[config.mk]
export PLATFORM = ihp-sg13g2
export DESIGN_NAME = param_sync_fifo_flat
export DESIGN_NICKNAME = d
export VERILOG_FILES = /design/src/rtl/param_sync_fifo_if.sv /design/src/rtl/param_sync_fifo.sv /design/src/flat_wrapper.sv
export SDC_FILE = /design/constraint.sdc
export NUM_CORES = 1
export LEC_CHECK = 0
export BUFFER_PORTS_ARGS = -buffer_cell sg13g2_buf_1
export CAP_MARGIN = 5
export CORE_MARGIN = 17
export CORE_UTILIZATION = 23
export CTS_CLUSTER_DIAMETER = 80
export DETAILED_ROUTE_END_ITERATION = 10
export PLACE_DENSITY_LB_ADDON = 0.1
export SLEW_MARGIN = 20
export SYNTH_ARGS = -nofsm -noshare
export SYNTH_HDL_FRONTEND = slang
export SYNTH_SLANG_ARGS = --single-unit
[constraint.sdc]
create_clock -name clk -period 2 [get_ports clk]
set_input_delay 0.4 -clock clk [delete_from_list [all_inputs] [get_ports clk]]
set_output_delay 0.4 -clock clk [all_outputs]
set_load 0.005 [all_outputs]
[src/rtl/param_sync_fifo_if.sv]
// param_sync_fifo_if: producer/consumer handshake bundle for param_sync_fifo.
//   master : drives wr_en/data_in/rd_en, observes data and status
//   slave  : the FIFO side, drives data_out and all status outputs
`timescale 1ns/1ps
interface param_sync_fifo_if #(
    parameter int unsigned DATA_WIDTH = 8,
    parameter int unsigned DEPTH      = 8
);
    localparam int unsigned CW = $clog2(DEPTH) + 1;

    logic                  wr_en;
    logic [DATA_WIDTH-1:0] data_in;
    logic                  rd_en;
    logic [DATA_WIDTH-1:0] data_out;
    logic                  full;
    logic                  empty;
    logic                  almost_full;
    logic                  almost_empty;
    logic [CW-1:0]         count;
    logic                  overflow;
    logic                  underflow;

    modport master (
        output wr_en, data_in, rd_en,
        input  data_out, full, empty, almost_full, almost_empty,
               count, overflow, underflow
    );

    modport slave (
        input  wr_en, data_in, rd_en,
        output data_out, full, empty, almost_full, almost_empty,
               count, overflow, underflow
    );
endinterface

[src/rtl/param_sync_fifo.sv]
// param_sync_fifo: single-clock FIFO with occupancy count, programmable
// almost-full/almost-empty thresholds, overflow/underflow pulses and an
// optional first-word-fall-through read port.
//   clk : clock, all state changes on the rising edge
//   rst : asynchronous active-high reset
//   bus : param_sync_fifo_if.slave (wr_en/data_in/rd_en in; data_out,
//         full, empty, almost_full, almost_empty, count, overflow,
//         underflow out)
`timescale 1ns/1ps
module param_sync_fifo #(
    parameter int unsigned DATA_WIDTH = 8,
    parameter int unsigned DEPTH      = 8,
    parameter int unsigned AF_LEVEL   = DEPTH - 2,
    parameter int unsigned AE_LEVEL   = 2,
    parameter bit          FWFT       = 1'b0
) (
    input  logic               clk,
    input  logic               rst,
    param_sync_fifo_if.slave   bus
);
    localparam int unsigned AW = $clog2(DEPTH);
    localparam int unsigned CW = AW + 1;

    logic [DATA_WIDTH-1:0] mem [DEPTH];
    logic [AW-1:0]         wp_q;
    logic [AW-1:0]         rp_q;
    logic [CW-1:0]         count_q;
    logic [CW-1:0]         count_nxt;
    logic                  full_q;
    logic                  empty_q;
    logic                  af_q;
    logic                  ae_q;
    logic                  ov_q;
    logic                  un_q;
    logic                  wa_c;
    logic                  ra_c;

    // Accept decisions; a full FIFO still takes a write when a read frees a slot
    always_comb begin
        ra_c      = bus.rd_en && !empty_q;
        wa_c      = bus.wr_en && (!full_q || ra_c);
        count_nxt = count_q;
        if (wa_c && !ra_c) begin
            count_nxt = count_q + CW'(1);
        end else if (ra_c && !wa_c) begin
            count_nxt = count_q - CW'(1);
        end
    end

    // Pointers, occupancy and status flags, all derived from next-state count
    always_ff @(posedge clk or posedge rst) begin
        if (rst) begin
            wp_q    <= '0;
            rp_q    <= '0;
            count_q <= '0;
            full_q  <= 1'b0;
            empty_q <= 1'b1;
            af_q    <= 1'b0;
            ae_q    <= 1'b1;
            ov_q    <= 1'b0;
            un_q    <= 1'b0;
        end else begin
            if (wa_c) begin
                wp_q <= wp_q + AW'(1);
            end
            if (ra_c) begin
                rp_q <= rp_q + AW'(1);
            end
            count_q <= count_nxt;
            full_q  <= (count_nxt == CW'(DEPTH));
            empty_q <= (count_nxt == '0);
            af_q    <= (count_nxt >= CW'(AF_LEVEL));
            ae_q    <= (count_nxt <= CW'(AE_LEVEL));
            ov_q    <= bus.wr_en && !wa_c;
            un_q    <= bus.rd_en && empty_q;
        end
    end

    // Storage array; contents deliberately survive reset
    always_ff @(posedge clk) begin
        if (wa_c) begin
            mem[wp_q] <= bus.data_in;
        end
    end

    // Read port: head word shown directly in FWFT, registered on pop otherwise
    generate
        if (FWFT) begin : g_fwft
            assign bus.data_out = mem[rp_q];
        end else begin : g_std
            logic [DATA_WIDTH-1:0] dout_q;
            always_ff @(posedge clk or posedge rst) begin
                if (rst) begin
                    dout_q <= '0;
                end else if (ra_c) begin
                    dout_q <= mem[rp_q];
                end
            end
            assign bus.data_out = dout_q;
        end
    endgenerate

    assign bus.count        = count_q;
    assign bus.full         = full_q;
    assign bus.empty        = empty_q;
    assign bus.almost_full  = af_q;
    assign bus.almost_empty = ae_q;
    assign bus.overflow     = ov_q;
    assign bus.underflow    = un_q;
endmodule

[src/flat_wrapper.sv]
// flat-port wrapper written by rule: the top's interface ports become plain ports
module param_sync_fifo_flat 
#(
    parameter int unsigned DATA_WIDTH = 8,
    parameter int unsigned DEPTH      = 8,
    parameter int unsigned AF_LEVEL   = DEPTH - 2,
    parameter int unsigned AE_LEVEL   = 2,
    parameter bit          FWFT       = 1'b0
)
  (clk, rst, bus_wr_en, bus_data_in, bus_rd_en, bus_data_out, bus_full, bus_empty, bus_almost_full, bus_almost_empty, bus_count, bus_overflow, bus_underflow);
  param_sync_fifo_if #(.DATA_WIDTH(DATA_WIDTH), .DEPTH(DEPTH)) bus_i ();
  input  logic clk;
  input  logic rst;
  input wire logic [$bits(bus_i.wr_en)-1:0] bus_wr_en;
  input wire logic [$bits(bus_i.data_in)-1:0] bus_data_in;
  input wire logic [$bits(bus_i.rd_en)-1:0] bus_rd_en;
  output wire logic [$bits(bus_i.data_out)-1:0] bus_data_out;
  output wire logic [$bits(bus_i.full)-1:0] bus_full;
  output wire logic [$bits(bus_i.empty)-1:0] bus_empty;
  output wire logic [$bits(bus_i.almost_full)-1:0] bus_almost_full;
  output wire logic [$bits(bus_i.almost_empty)-1:0] bus_almost_empty;
  output wire logic [$bits(bus_i.count)-1:0] bus_count;
  output wire logic [$bits(bus_i.overflow)-1:0] bus_overflow;
  output wire logic [$bits(bus_i.underflow)-1:0] bus_underflow;
  assign bus_i.wr_en = bus_wr_en;
  assign bus_i.data_in = bus_data_in;
  assign bus_i.rd_en = bus_rd_en;
  assign bus_data_out = bus_i.data_out;
  assign bus_full = bus_i.full;
  assign bus_empty = bus_i.empty;
  assign bus_almost_full = bus_i.almost_full;
  assign bus_almost_empty = bus_i.almost_empty;
  assign bus_count = bus_i.count;
  assign bus_overflow = bus_i.overflow;
  assign bus_underflow = bus_i.underflow;
  param_sync_fifo #(.DATA_WIDTH(DATA_WIDTH), .DEPTH(DEPTH), .AF_LEVEL(AF_LEVEL), .AE_LEVEL(AE_LEVEL), .FWFT(FWFT)) u_core (.clk(clk), .rst(rst), .bus(bus_i));
endmodule
==> results of run 1 <==
## sequential cells by signal, indices dropped and copies added (netlist names)
name and cells:
u_core.mem 64, u_core.bus.data_out 8, u_core.bus.count 4, u_core.rp_q 3, u_core.wp_q 3, u_core.bus.almost_empty 1
u_core.bus.almost_full 1, u_core.bus.empty 1, u_core.bus.full 1, u_core.bus.overflow 1, u_core.bus.underflow 1
## cell type report
| type | count | area share (%) |
|---|---|---|
| repair buffers | 65 | 5.37 |
| inverters | 15 | 0.913 |
| tie cells | 64 | 5.19 |
| flip-flops and latches | 88 | 48.2 |
| multi-input cells | 226 | 31.5 |
| clock inverters | 8 | 0.487 |
| clock buffers | 17 | 8.38 |
## worst max-delay path, cell delays in order
cell,delay [ps]
buf_1,130
inv_1,80
a21oi_2,110
and2_1,190
nand3_1,100
buf_1,240
mux2_1,190
## power by group through the flow
stage	combinational (W)	sequential (W)	clock [W]
3_5_place_dp	0.00187	0.00391	0
4_1_cts	0.00188	0.00389	0.00181
3_3_place_gp	0.00187	0.00390	0
2_1_floorplan	0.00141	0.00380	0
5_1_grt	0.00208	0.00395	0.00188
6_report	0.00184	0.00387	0.00178
## cell usage in the layout (no fill, tap or decap), types with 2 or more instances in the layout
| cell | n |
|---|---|
| dfrbpq_1 | 88 |
| mux2_1 | 67 |
| tiehi | 64 |
| buf_1 | 63 |
| o21ai_1 | 42 |
| nand2b_1 | 35 |
| inv_1 | 23 |
| a22oi_1 | 17 |
| buf_16 | 16 |
| nand3_1 | 15 |
| xnor2_1 | 9 |
| a21oi_1 | 5 |
| nor2_1 | 5 |
| and2_1 | 4 |
| nor2b_1 | 4 |
| nor3_2 | 4 |
| nor3_1 | 3 |
| a21o_1 | 3 |
| xor2_1 | 2 |
| and3_1 | 2 |
## stage by stage
step / utilization (%) / area, um^2 / hold slack [ps] / total power [W]
2_1_floorplan: - / 7870 / 261 / 0.00521
3_3_place_gp: 26.2 / 8150 / 281 / 0.00577
3_5_place_dp: 26.2 / 8150 / 277 / 0.00577
4_1_cts: 28.7 / 8950 / 275 / 0.00758
5_1_grt: 28.7 / 8950 / 285 / 0.00791
6_report: 28.7 / 8950 / 286 / 0.00750
## per-layer routing
layer / up-vias / global-route usage (%) / wire (um)
Metal5: - / 0 / 0
Metal4: 0 / 0 / 77
Metal3: 16 / 7.93 / 6930
Metal2: 1193 / 9.40 / 6800
Metal1: 1493 / - / -
## cells by family after synthesis
| kind of cell | Yosys count |
|---|---|
| flip-flops | 88 |
| AND/OR/NAND/NOR | 79 |
| AO/OA/AOI/OAI | 69 |
| multiplexers | 67 |
| buffers and inverters | 37 |
| XOR/XNOR | 11 |
| other | 1 |
## worst max path at each step
stage	end	start	depth (start not counted)	slack, ps
after floorplan	u_core.mem[0][0]	bus_rd_en	5	710
after global placement	u_core.mem[1][0]	bus_wr_en	7	400
after detailed placement	u_core.mem[1][0]	bus_wr_en	7	390
after CTS	u_core.mem[1][6]	u_core.bus.empty	6	700
after global routing	u_core.mem[1][0]	u_core.bus.empty	6	600
final	u_core.mem[1][6]	bus_wr_en	7	720
==> flow_metrics.py, run 1 <==
metrics = {
    "sta": {
        "drv_fanout": 1,
        "fin_crit_ps": 1280,
        "drv_slew": 0,
        "worst_pin_slew_ps": 505,
        "finalSetupTns_ps": 0,
        "fmax_mhz": 783,
        "hold_viol": 0,
        "setup_violations": 0,
        "post-route-period-util_pct": 63.9,
        "skew_ps": 4.34,
        "setup_slack_ps": 723,
        "rsz0062_at_grt": "no",
        "relSlewSlack_pct": 79.8,
    },
    "floorplanning": {
        "taps": 0,
        "start_util_pct": 23.8,
        "fp.dieW_um": 213,
        "dieArea_um2": 45600,
        "core_area_um2": 31100,
        "ioPinCount": 30,
        "die-height_um": 213,
        "num_rows": 46,
    },
    "cells_and_area": {
        "nNetsFinal": 489,
        "multi_input_area_um2": 2820,
        "drive_gt1_share_pct": 5.59,
        "antenna_cells": 0,
        "layout.cells.non_filler": 483,
        "nFillCells": 2075,
        "areaGrowthSynthToFinish_pct": 20.8,
        "seqCellArea_um2": 4310,
    },
    "placed_design": {
        "dp.cells": 458,
        "dpl.hpwl_um": 9930,
        "port-buffer-count": 29,
        "place_ws_ps": 395,
        "gp_congestion": 0.452,
    },
    "job": {
        "maxCapViolCount": 0,
    },
    "detailed_routing": {
        "wirelength_um": 13800,
        "first_pass_iters": 4,
        "final_antenna_net_count": 0,
        "drtIter0Drc": 77,
        "drc": 0,
        "vias": 2702,
        "wl_per_cell_um": 28.6,
        "routed_via_density": 5.59,
    },
    "grt": {
        "grtUsageTotal_pct": 4.31,
        "grt_max_degree": 17,
        "antenna_found_initial": 0,
        "first_global_vias": 2969,
        "grt_overflow": 0,
        "grt_pass1_wl_um": 21000,
    },
    "critical_path": {
        "path_class": "input port to flip-flop",
        "reg2regPathDepth": 6,
        "reg2reg_to": "u_core.mem[1][6]",
        "r2r_start": "u_core.bus.empty",
        "rrSetupSlack_ps": 750,
        "crit_fanout": 8,
        "arrival_ps": 1450,
        "startpoint_type": "input port",
        "end_kind": "flip-flop",
        "worstPathRequired_ps": 2180,
    },
    "pwr": {
        "peakVddDrop_mv": 8.86,
        "swShare_pct": 23.5,
        "p_int_w": 0.00573,
        "power_frac_comb_pct": 24.6,
        "p_clk_share_pct": 23.8,
        "seqPwrFrac_pct": 51.7,
        "switching_power_w": 0.00176,
        "p_leak_nw": 1430,
        "powerDensity_nw_per_um2": 838,
    },
    "cts": {
        "cts_buffer_depth": 2,
        "htreeDepth": 4,
        "cts.clk_slew.worst_paths_ps": 30,
        "post_cts_resized": 0,
        "postCtsSetupRepairBufs": 0,
        "numCtsBuffers": 17,
        "clock_latency_ps": 300,
        "postCtsHoldBufs": 0,
        "clockRootBuffer": "buf_8",
        "numClockSinks": 88,
        "cts_tree": "done",
    },
    "synthesis": {
        "yosys-top-cells-area": "dfrbpq_1 58%, mux2_1 16%, o21ai_1 5.1%",
        "syn_area_um2": 7410,
        "synth_ff_type": "dfrbpq_1",
        "synth-xor-area-share_pct": 2.16,
        "ys_warn_count": 1,
        "ys_ff_latch": 88,
        "syn_inst": 352,
        "yosysUniqueCellTypes": 30,
        "synth.top_cell.area_share_pct": 58.2,
        "muxShareOfSynthArea_pct": 16.4,
        "netlist_top_cells_count": "88 x dfrbpq_1, 67 x mux2_1, 42 x o21ai_1, 35 x nand2b_1, 17 x a22oi_1",
        "synthSimpleGateAreaFrac_pct": 10.3,
        "synth_compound_area_share_pct": 9.15,
        "synth_top_area_cell": "dfrbpq_1",
        "synth_comb_area_leader": "multiplexers",
        "seq_area_frac_synth_pct": 58.2,
        "yosysMostFrequentCell": "dfrbpq_1",
        "syn_avg_cell_area_um2": 21.0,
    },
    "hold_path": {
        "hp-class": "flip-flop to flip-flop",
        "hold_start": "u_core.wp_q[0]",
        "hold_path_end": "u_core.wp_q[0]",
        "hold_depth": 1,
    },
    "run_status": {
        "violations": "max-fanout violations",
        "outcome": "finished with violations",
    },
}
Note: power is estimated with default switching activity, not from simulation.
==> inputs of run 2 (changes only) <==
--- a/config.mk
+++ b/config.mk
@@ -5,6 +5,7 @@
 export SDC_FILE = /design/constraint.sdc
 export NUM_CORES = 1
 export LEC_CHECK = 0
+export ABC_AREA = 1
 export BUFFER_PORTS_ARGS = -buffer_cell sg13g2_buf_1
 export CAP_MARGIN = 5
 export CORE_MARGIN = 17
==> constraint.sdc (replaced) <==
create_clock -name clk -period 1.22 [get_ports clk]
set_input_delay 0.244 -clock clk [delete_from_list [all_inputs] [get_ports clk]]
set_output_delay 0.244 -clock clk [all_outputs]
set_load 0.005 [all_outputs]
==> flow_metrics.py, run 2 <==
metrics = {
    "sta": {
        "rsz0062_at_grt": "no",
        "drv_slew": 0,
        "worst_pin_slew_ps": 226,
        "relSlewSlack_pct": 91.0,
        "drv_fanout": 1,
        "setup_violations": 0,
        "fmax_mhz": 951,
        "hold_viol": 0,
        "post-route-period-util_pct": 86.2,
        "skew_ps": 2.61,
        "fin_crit_ps": 1050,
    },
    "synthesis": {
        "syn_avg_cell_area_um2": 16.0,
        "syn_area_um2": 7500,
        "yosysMostFrequentCell": "nand2_1",
        "netlist_top_cells_count": "107 x nand2_1, 88 x dfrbpq_1, 75 x o21ai_1, 54 x nand3_1, 39 x inv_1",
        "synth.top_cell.area_share_pct": 57.5,
        "seq_area_frac_synth_pct": 57.5,
        "synth_top_area_cell": "dfrbpq_1",
        "yosysUniqueCellTypes": 22,
        "syn_inst": 468,
        "ys_ff_latch": 88,
        "synth_ff_type": "dfrbpq_1",
        "yosys-top-cells-area": "dfrbpq_1 58%, nand2_1 10%, o21ai_1 9.1%",
        "ys_warn_count": 1,
    },
    "critical_path": {
        "end_kind": "flip-flop",
        "crit_fanout": 7,
        "cp.buffers_inverters": 2,
        "r2r_start": "u_core.bus.empty",
        "path_class": "flip-flop to flip-flop",
        "reg2regPathDepth": 7,
        "path_delay_family": "simple AND/OR/NAND/NOR gates",
        "arrival_ps": 1220,
        "startpoint_type": "flip-flop",
        "worst_path_largest_cell_delay_ps": 210,
        "reg2reg_to": "u_core.mem[3][1]",
        "critical-path-top-cell-by-count": "nand2_2",
        "crit_chain": "nand2_2 > nand2_1 > nand2_2 > inv_4 > nand3_1 > buf_1 > o21ai_1",
        "crit_cells": 7,
        "crit_path_top_delay_cell": "dfrbpq_2",
        "rrSetupSlack_ps": 170,
        "worstPathRequired_ps": 1390,
    },
    "hold_path": {
        "hp-class": "input port to flip-flop",
        "hold_path_end": "u_core.bus.overflow",
        "hold_start": "bus_rd_en",
        "hold_depth": 4,
    },
    "detailed_routing": {
        "drc": 0,
        "wl_per_cell_um": 25.6,
        "wirelength_um": 15900,
        "final_antenna_net_count": 0,
        "drtIter0Drc": 104,
        "vias": 3350,
        "first_pass_iters": 4,
        "routed_via_density": 5.41,
    },
    "placed_design": {
        "placed_area_um2": 8400,
        "dpl.hpwl_um": 12300,
        "port-buffer-count": 29,
        "dp.cells": 589,
        "gp_congestion": 0.451,
    },
    "floorplanning": {
        "dieArea_um2": 46000,
        "taps": 0,
        "die-height_um": 215,
        "ioPinCount": 30,
        "num_rows": 47,
        "core_area_um2": 32000,
        "fp.dieW_um": 215,
        "start_util_pct": 23.4,
    },
    "grt": {
        "grt_overflow": 0,
        "first_global_vias": 3555,
        "grtUsageTotal_pct": 4.90,
        "grt_max_degree": 17,
        "antenna_found_initial": 0,
        "grt_pass1_wl_um": 24500,
    },
    "pwr": {
        "p_int_w": 0.00882,
        "p_clk_share_pct": 24.5,
        "p_leak_nw": 1460,
        "switching_power_w": 0.00309,
        "power_frac_comb_pct": 24.0,
        "peakVddDrop_mv": 31.6,
        "seqPwrFrac_pct": 51.5,
        "powerDensity_nw_per_um2": 1290,
        "swShare_pct": 26.0,
    },
    "cts": {
        "numClockSinks": 88,
        "htreeDepth": 4,
        "clockRootBuffer": "buf_8",
        "numCtsBuffers": 17,
        "postCtsHoldBufs": 0,
        "cts_buffer_depth": 2,
        "cts.clk_slew.worst_paths_ps": 30,
        "cts_tree": "done",
        "clock_latency_ps": 300,
    },
    "cells_and_area": {
        "top_register": "u_core.mem",
        "mostFrequentLayoutCell": "nand2_1",
        "nNetsFinal": 625,
        "areaGrowthSynthToFinish_pct": 23.6,
        "final_cell_mix": "107 x nand2_1, 86 x dfrbpq_1, 75 x o21ai_1",
        "largest_reg_flops": 64,
        "finish.utilization_pct": 29.0,
        "drive_gt1_share_pct": 9.85,
        "layout.cells.non_filler": 619,
        "antenna_cells": 0,
        "design_area_um2": 9270,
    },
    "job": {
        "maxCapViolCount": 0,
    },
    "run_status": {
        "violations": "max-fanout violations",
        "outcome": "finished with violations",
    },
}
run 2: changes by cell type in the layout (fill, tap and decap cells not counted), moves of 15 or more:
cell / previous run / this run
o21ai_1: 42 / 75
nand2_1: 1 / 107
a22oi_1: 17 / 2
inv_1: 23 / 47
a21oi_1: 5 / 20
nand3_1: 15 / 54
mux2_1: 67 / 0
run 2: cell families (layout without fill, tap and decap cells):
| logic type | count (synthesis) | after routing | synth area share, % |
|---|---|---|---|
| and+or+nand+nor | 213 | 213 | 23.2 |
| buffers and inverters | 66 | 154 | 6.82 |
| other | 1 | 64 | 0.0968 |
| DFF | 88 | 88 | 57.5 |
| AOI/OAI and AO/OA | 97 | 97 | 11.8 |
| xor gates and xnor gates | 3 | 3 | 0.581 |
run 2: worst max-delay path by stage:
stage	start	to	slack, ps
3_5_place_dp	bus_rd_en	u_core.mem[5][4]	-130
6_report	u_core.bus.empty	u_core.mem[3][1]	170
2_1_floorplan	bus_rd_en	u_core.bus.full	270
3_3_place_gp	bus_rd_en	u_core.mem[5][1]	-140
5_1_grt	u_core.bus.empty	u_core.mem[2][0]	40
4_1_cts	u_core.bus.empty	u_core.mem[1][7]	20
run 2: layout make-up:
class / instances / area (um^2)
Fill cell: 2179 / 22700
Tie cell: 64 / 464
Clock buffer: 17 / 749
Multi-Input combinational cell: 313 / 2670
Sequential cell: 88 / 4310
Inverter: 41 / 230
Timing Repair Buffer: 88 / 798
Clock inverter: 8 / 43.5
run 2: timing repair:
action	CTS	global route
setup endpoints to repair	7	24
resized for setup	0	3
setup buffers	2	3
pin swaps	0	1
run 2: per-stage QoR:
| stage | setup TNS, ps | power [W] | hold slack, ps | setup slack, ps |
|---|---|---|---|---|
| finish | 0 | 0.0119 | 192 | 168 |
| global route | 0 | 0.0127 | 190 | 41.5 |
| CTS | 0 | 0.0121 | 171 | 21.5 |
| detailed placement | -900 | 0.00907 | 281 | -129 |
| global placement | -1000 | 0.00906 | 277 | -137 |
| floorplan | 0 | 0.00794 | 263 | 274 |
run 2: tightest hold or removal path, delay by kind of cell:
family        cells  cell delay, ps
simple gates      3             150
buf+inv           1              70
run 2: per-layer routing:
layer | share of wire, % | wire length [um] | up-vias | track usage [%]
Metal1 | - | - | 1836 | -
Metal3 | 47 | 7380 | 28 | 8.35
Metal5 | 0 | 0 | - | 0
Metal4 | 0.71 | 113 | 0 | 0
Metal2 | 53 | 8360 | 1486 | 11.6
run 2: power by group through the flow:
stage	combinational [W]	sequential, W	clock [W]
6_report	0.00286	0.00614	0.00292
5_1_grt	0.00331	0.00626	0.00311
4_1_cts	0.00290	0.00616	0.00300
3_5_place_dp	0.00287	0.00620	0
3_3_place_gp	0.00287	0.00620	0
2_1_floorplan	0.00194	0.00600	0
==> inputs of run 3 (changes only) <==
--- a/config.mk
+++ b/config.mk
@@ -5,7 +5,7 @@
 export SDC_FILE = /design/constraint.sdc
 export NUM_CORES = 1
 export LEC_CHECK = 0
-export ABC_AREA = 1
+export ABC_AREA = 0
 export BUFFER_PORTS_ARGS = -buffer_cell sg13g2_buf_1
 export CAP_MARGIN = 5
 export CORE_MARGIN = 17
==> flow_metrics.py, run 3 (synthesis results as in run 1) <==
metrics = {
    "sta": {
        "fin_crit_ps": 1110,
        "setup_violations": 0,
        "relSlewSlack_pct": 86.8,
        "fmax_mhz": 900,
        "rsz0062_at_grt": "no",
        "hold_viol": 0,
        "setup_slack_ps": 109,
        "drv_fanout": 1,
        "drv_slew": 0,
        "worst_pin_slew_ps": 331,
        "skew_ps": 4.75,
        "post-route-period-util_pct": 91.1,
        "finalSetupTns_ps": 0,
    },
    "cells_and_area": {
        "antenna_cells": 0,
        "finish.utilization_pct": 29.7,
        "nFillCells": 2069,
        "areaGrowthSynthToFinish_pct": 24.9,
        "top_register": "u_core.mem",
        "multi_input_area_um2": 2820,
        "drive_gt1_share_pct": 10.3,
        "seqCellArea_um2": 4310,
        "final_cell_mix": "87 x dfrbpq_1, 67 x mux2_1, 64 x buf_1, 64 x tiehi, 42 x o21ai_1",
        "nNetsFinal": 512,
        "largest_reg_flops": 64,
        "mostFrequentLayoutCell": "dfrbpq_1",
    },
    "detailed_routing": {
        "first_pass_iters": 4,
        "drc": 0,
        "drtIter0Drc": 102,
        "routed_via_density": 5.54,
        "wirelength_um": 14500,
        "vias": 2804,
        "final_antenna_net_count": 0,
        "wl_per_cell_um": 28.6,
    },
    "pwr": {
        "peakVddDrop_mv": 8.19,
        "p_total_w": 0.0125,
        "p_clk_share_pct": 23.3,
        "p_leak_nw": 1420,
        "switching_power_w": 0.00294,
        "seqPwrFrac_pct": 50.9,
        "p_int_w": 0.00956,
        "power_frac_comb_pct": 25.8,
        "swShare_pct": 23.5,
        "powerDensity_nw_per_um2": 1350,
    },
    "placed_design": {
        "dpl.hpwl_um": 10400,
        "gp_congestion": 0.451,
        "port-buffer-count": 29,
        "place_ws_ps": -29.3,
    },
    "floorplanning": {
        "taps": 0,
        "ioPinCount": 30,
        "start_util_pct": 23.8,
        "die-height_um": 213,
        "fp.dieW_um": 213,
        "dieArea_um2": 45600,
        "num_rows": 46,
        "core_area_um2": 31100,
    },
    "critical_path": {
        "reg2regPathDepth": 6,
        "worst_path_largest_cell_delay_ps": 190,
        "end_kind": "flip-flop",
        "crit_chain": "nand2_2 > a21oi_2 > nand2b_2 > nor3_2 > buf_2 > mux2_1",
        "crit_fanout": 4,
        "rrSetupSlack_ps": 110,
        "worstPathRequired_ps": 1400,
        "startpoint_type": "flip-flop",
        "crit_path_top_delay_cell": "dfrbpq_2",
        "arrival_ps": 1290,
        "path_class": "flip-flop to flip-flop",
    },
    "cts": {
        "clockRootBuffer": "buf_8",
        "numCtsBuffers": 17,
        "cts_tree": "done",
        "postCtsSetupRepairBufs": 0,
        "cts.clk_slew.worst_paths_ps": 30,
        "htreeDepth": 4,
        "cts_buffer_depth": 2,
        "clock_latency_ps": 300,
        "numClockSinks": 88,
    },
    "run_status": {
        "violations": "max-fanout violations",
        "outcome": "finished with violations",
    },
    "grt": {
        "grt_util_metal3_pct": 8.24,
        "busiest_layer": "Metal2",
        "grt_max_degree": 17,
        "first_global_vias": 3149,
        "grt_pass1_wl_um": 22100,
        "gr-usage-metal4_pct": 0,
        "antenna_found_initial": 0,
        "grt_use_metal2_pct": 10.0,
        "grtUsageTotal_pct": 4.52,
        "grt_overflow": 0,
    },
    "job": {
        "maxCapViolCount": 0,
    },
    "hold_path": {
        "hold_depth": 3,
        "hp-class": "input port to flip-flop",
    },
}
## run 3: layer usage
layer	wire length, um	part of all wire (%)	vias up
Metal2	7300	50	1257
Metal5	0	0	-
Metal3	7140	49	8
Metal1	-	-	1539
Metal4	35	0.24	0
## run 3: what timing repair did
item,in CTS,in global routing
pin swaps,0,3
gates cloned,0,0
setup endpoints to repair,2,21
gates resized for setup,1,2
hold buffers,0,0
## run 3: per-stage QoR
step,cell area (um^2),hold slack (ps),cells
final,9250,183,506
after global routing,9250,167,506
after CTS,9250,149,506
after detailed placement,8450,277,481
after global placement,8450,281,481
after floorplan,7870,261,415
## run 3: worst max-delay path, delay by kind of cell, from the launching register on
family | cells | cell delay [ps]
multiplexers | 1 | 170
AO/OA/AOI/OAI | 1 | 120
AND/OR/NAND/NOR | 3 | 360
buffers and inverters | 1 | 160
flip-flops | 1 | 190
## run 3: final cells by class
cell class                      instances  area share [%]
Multi-Input combinational cell        226            30.5
Inverter                               15           0.882
Tie cell                               64            5.02
Sequential cell                        88            46.6
Timing Repair Buffer                   88            8.43
Clock buffer                           17            8.10
Clock inverter                          8           0.471
## run 3: power by group through the flow
stage	clock, W	sequential (W)	combinational (W)
final	0.00291	0.00637	0.00322
after global placement	0	0.00641	0.00326
after floorplan	0	0.00622	0.00231
after global routing	0.00310	0.00650	0.00364
after CTS	0.00298	0.00639	0.00328
after detailed placement	0	0.00642	0.00326
## run 3: worst paths after layout
check / startpoint / to
max: u_core.bus.empty / u_core.mem[4][1]
min: bus_rd_en / u_core.bus.underflow
max reg2reg: u_core.bus.empty / u_core.mem[4][1]
min reg2reg: u_core.wp_q[0] / u_core.wp_q[0]
max in group asynchronous: rst / u_core.wp_q[2]
min in group asynchronous: rst / u_core.rp_q[2]
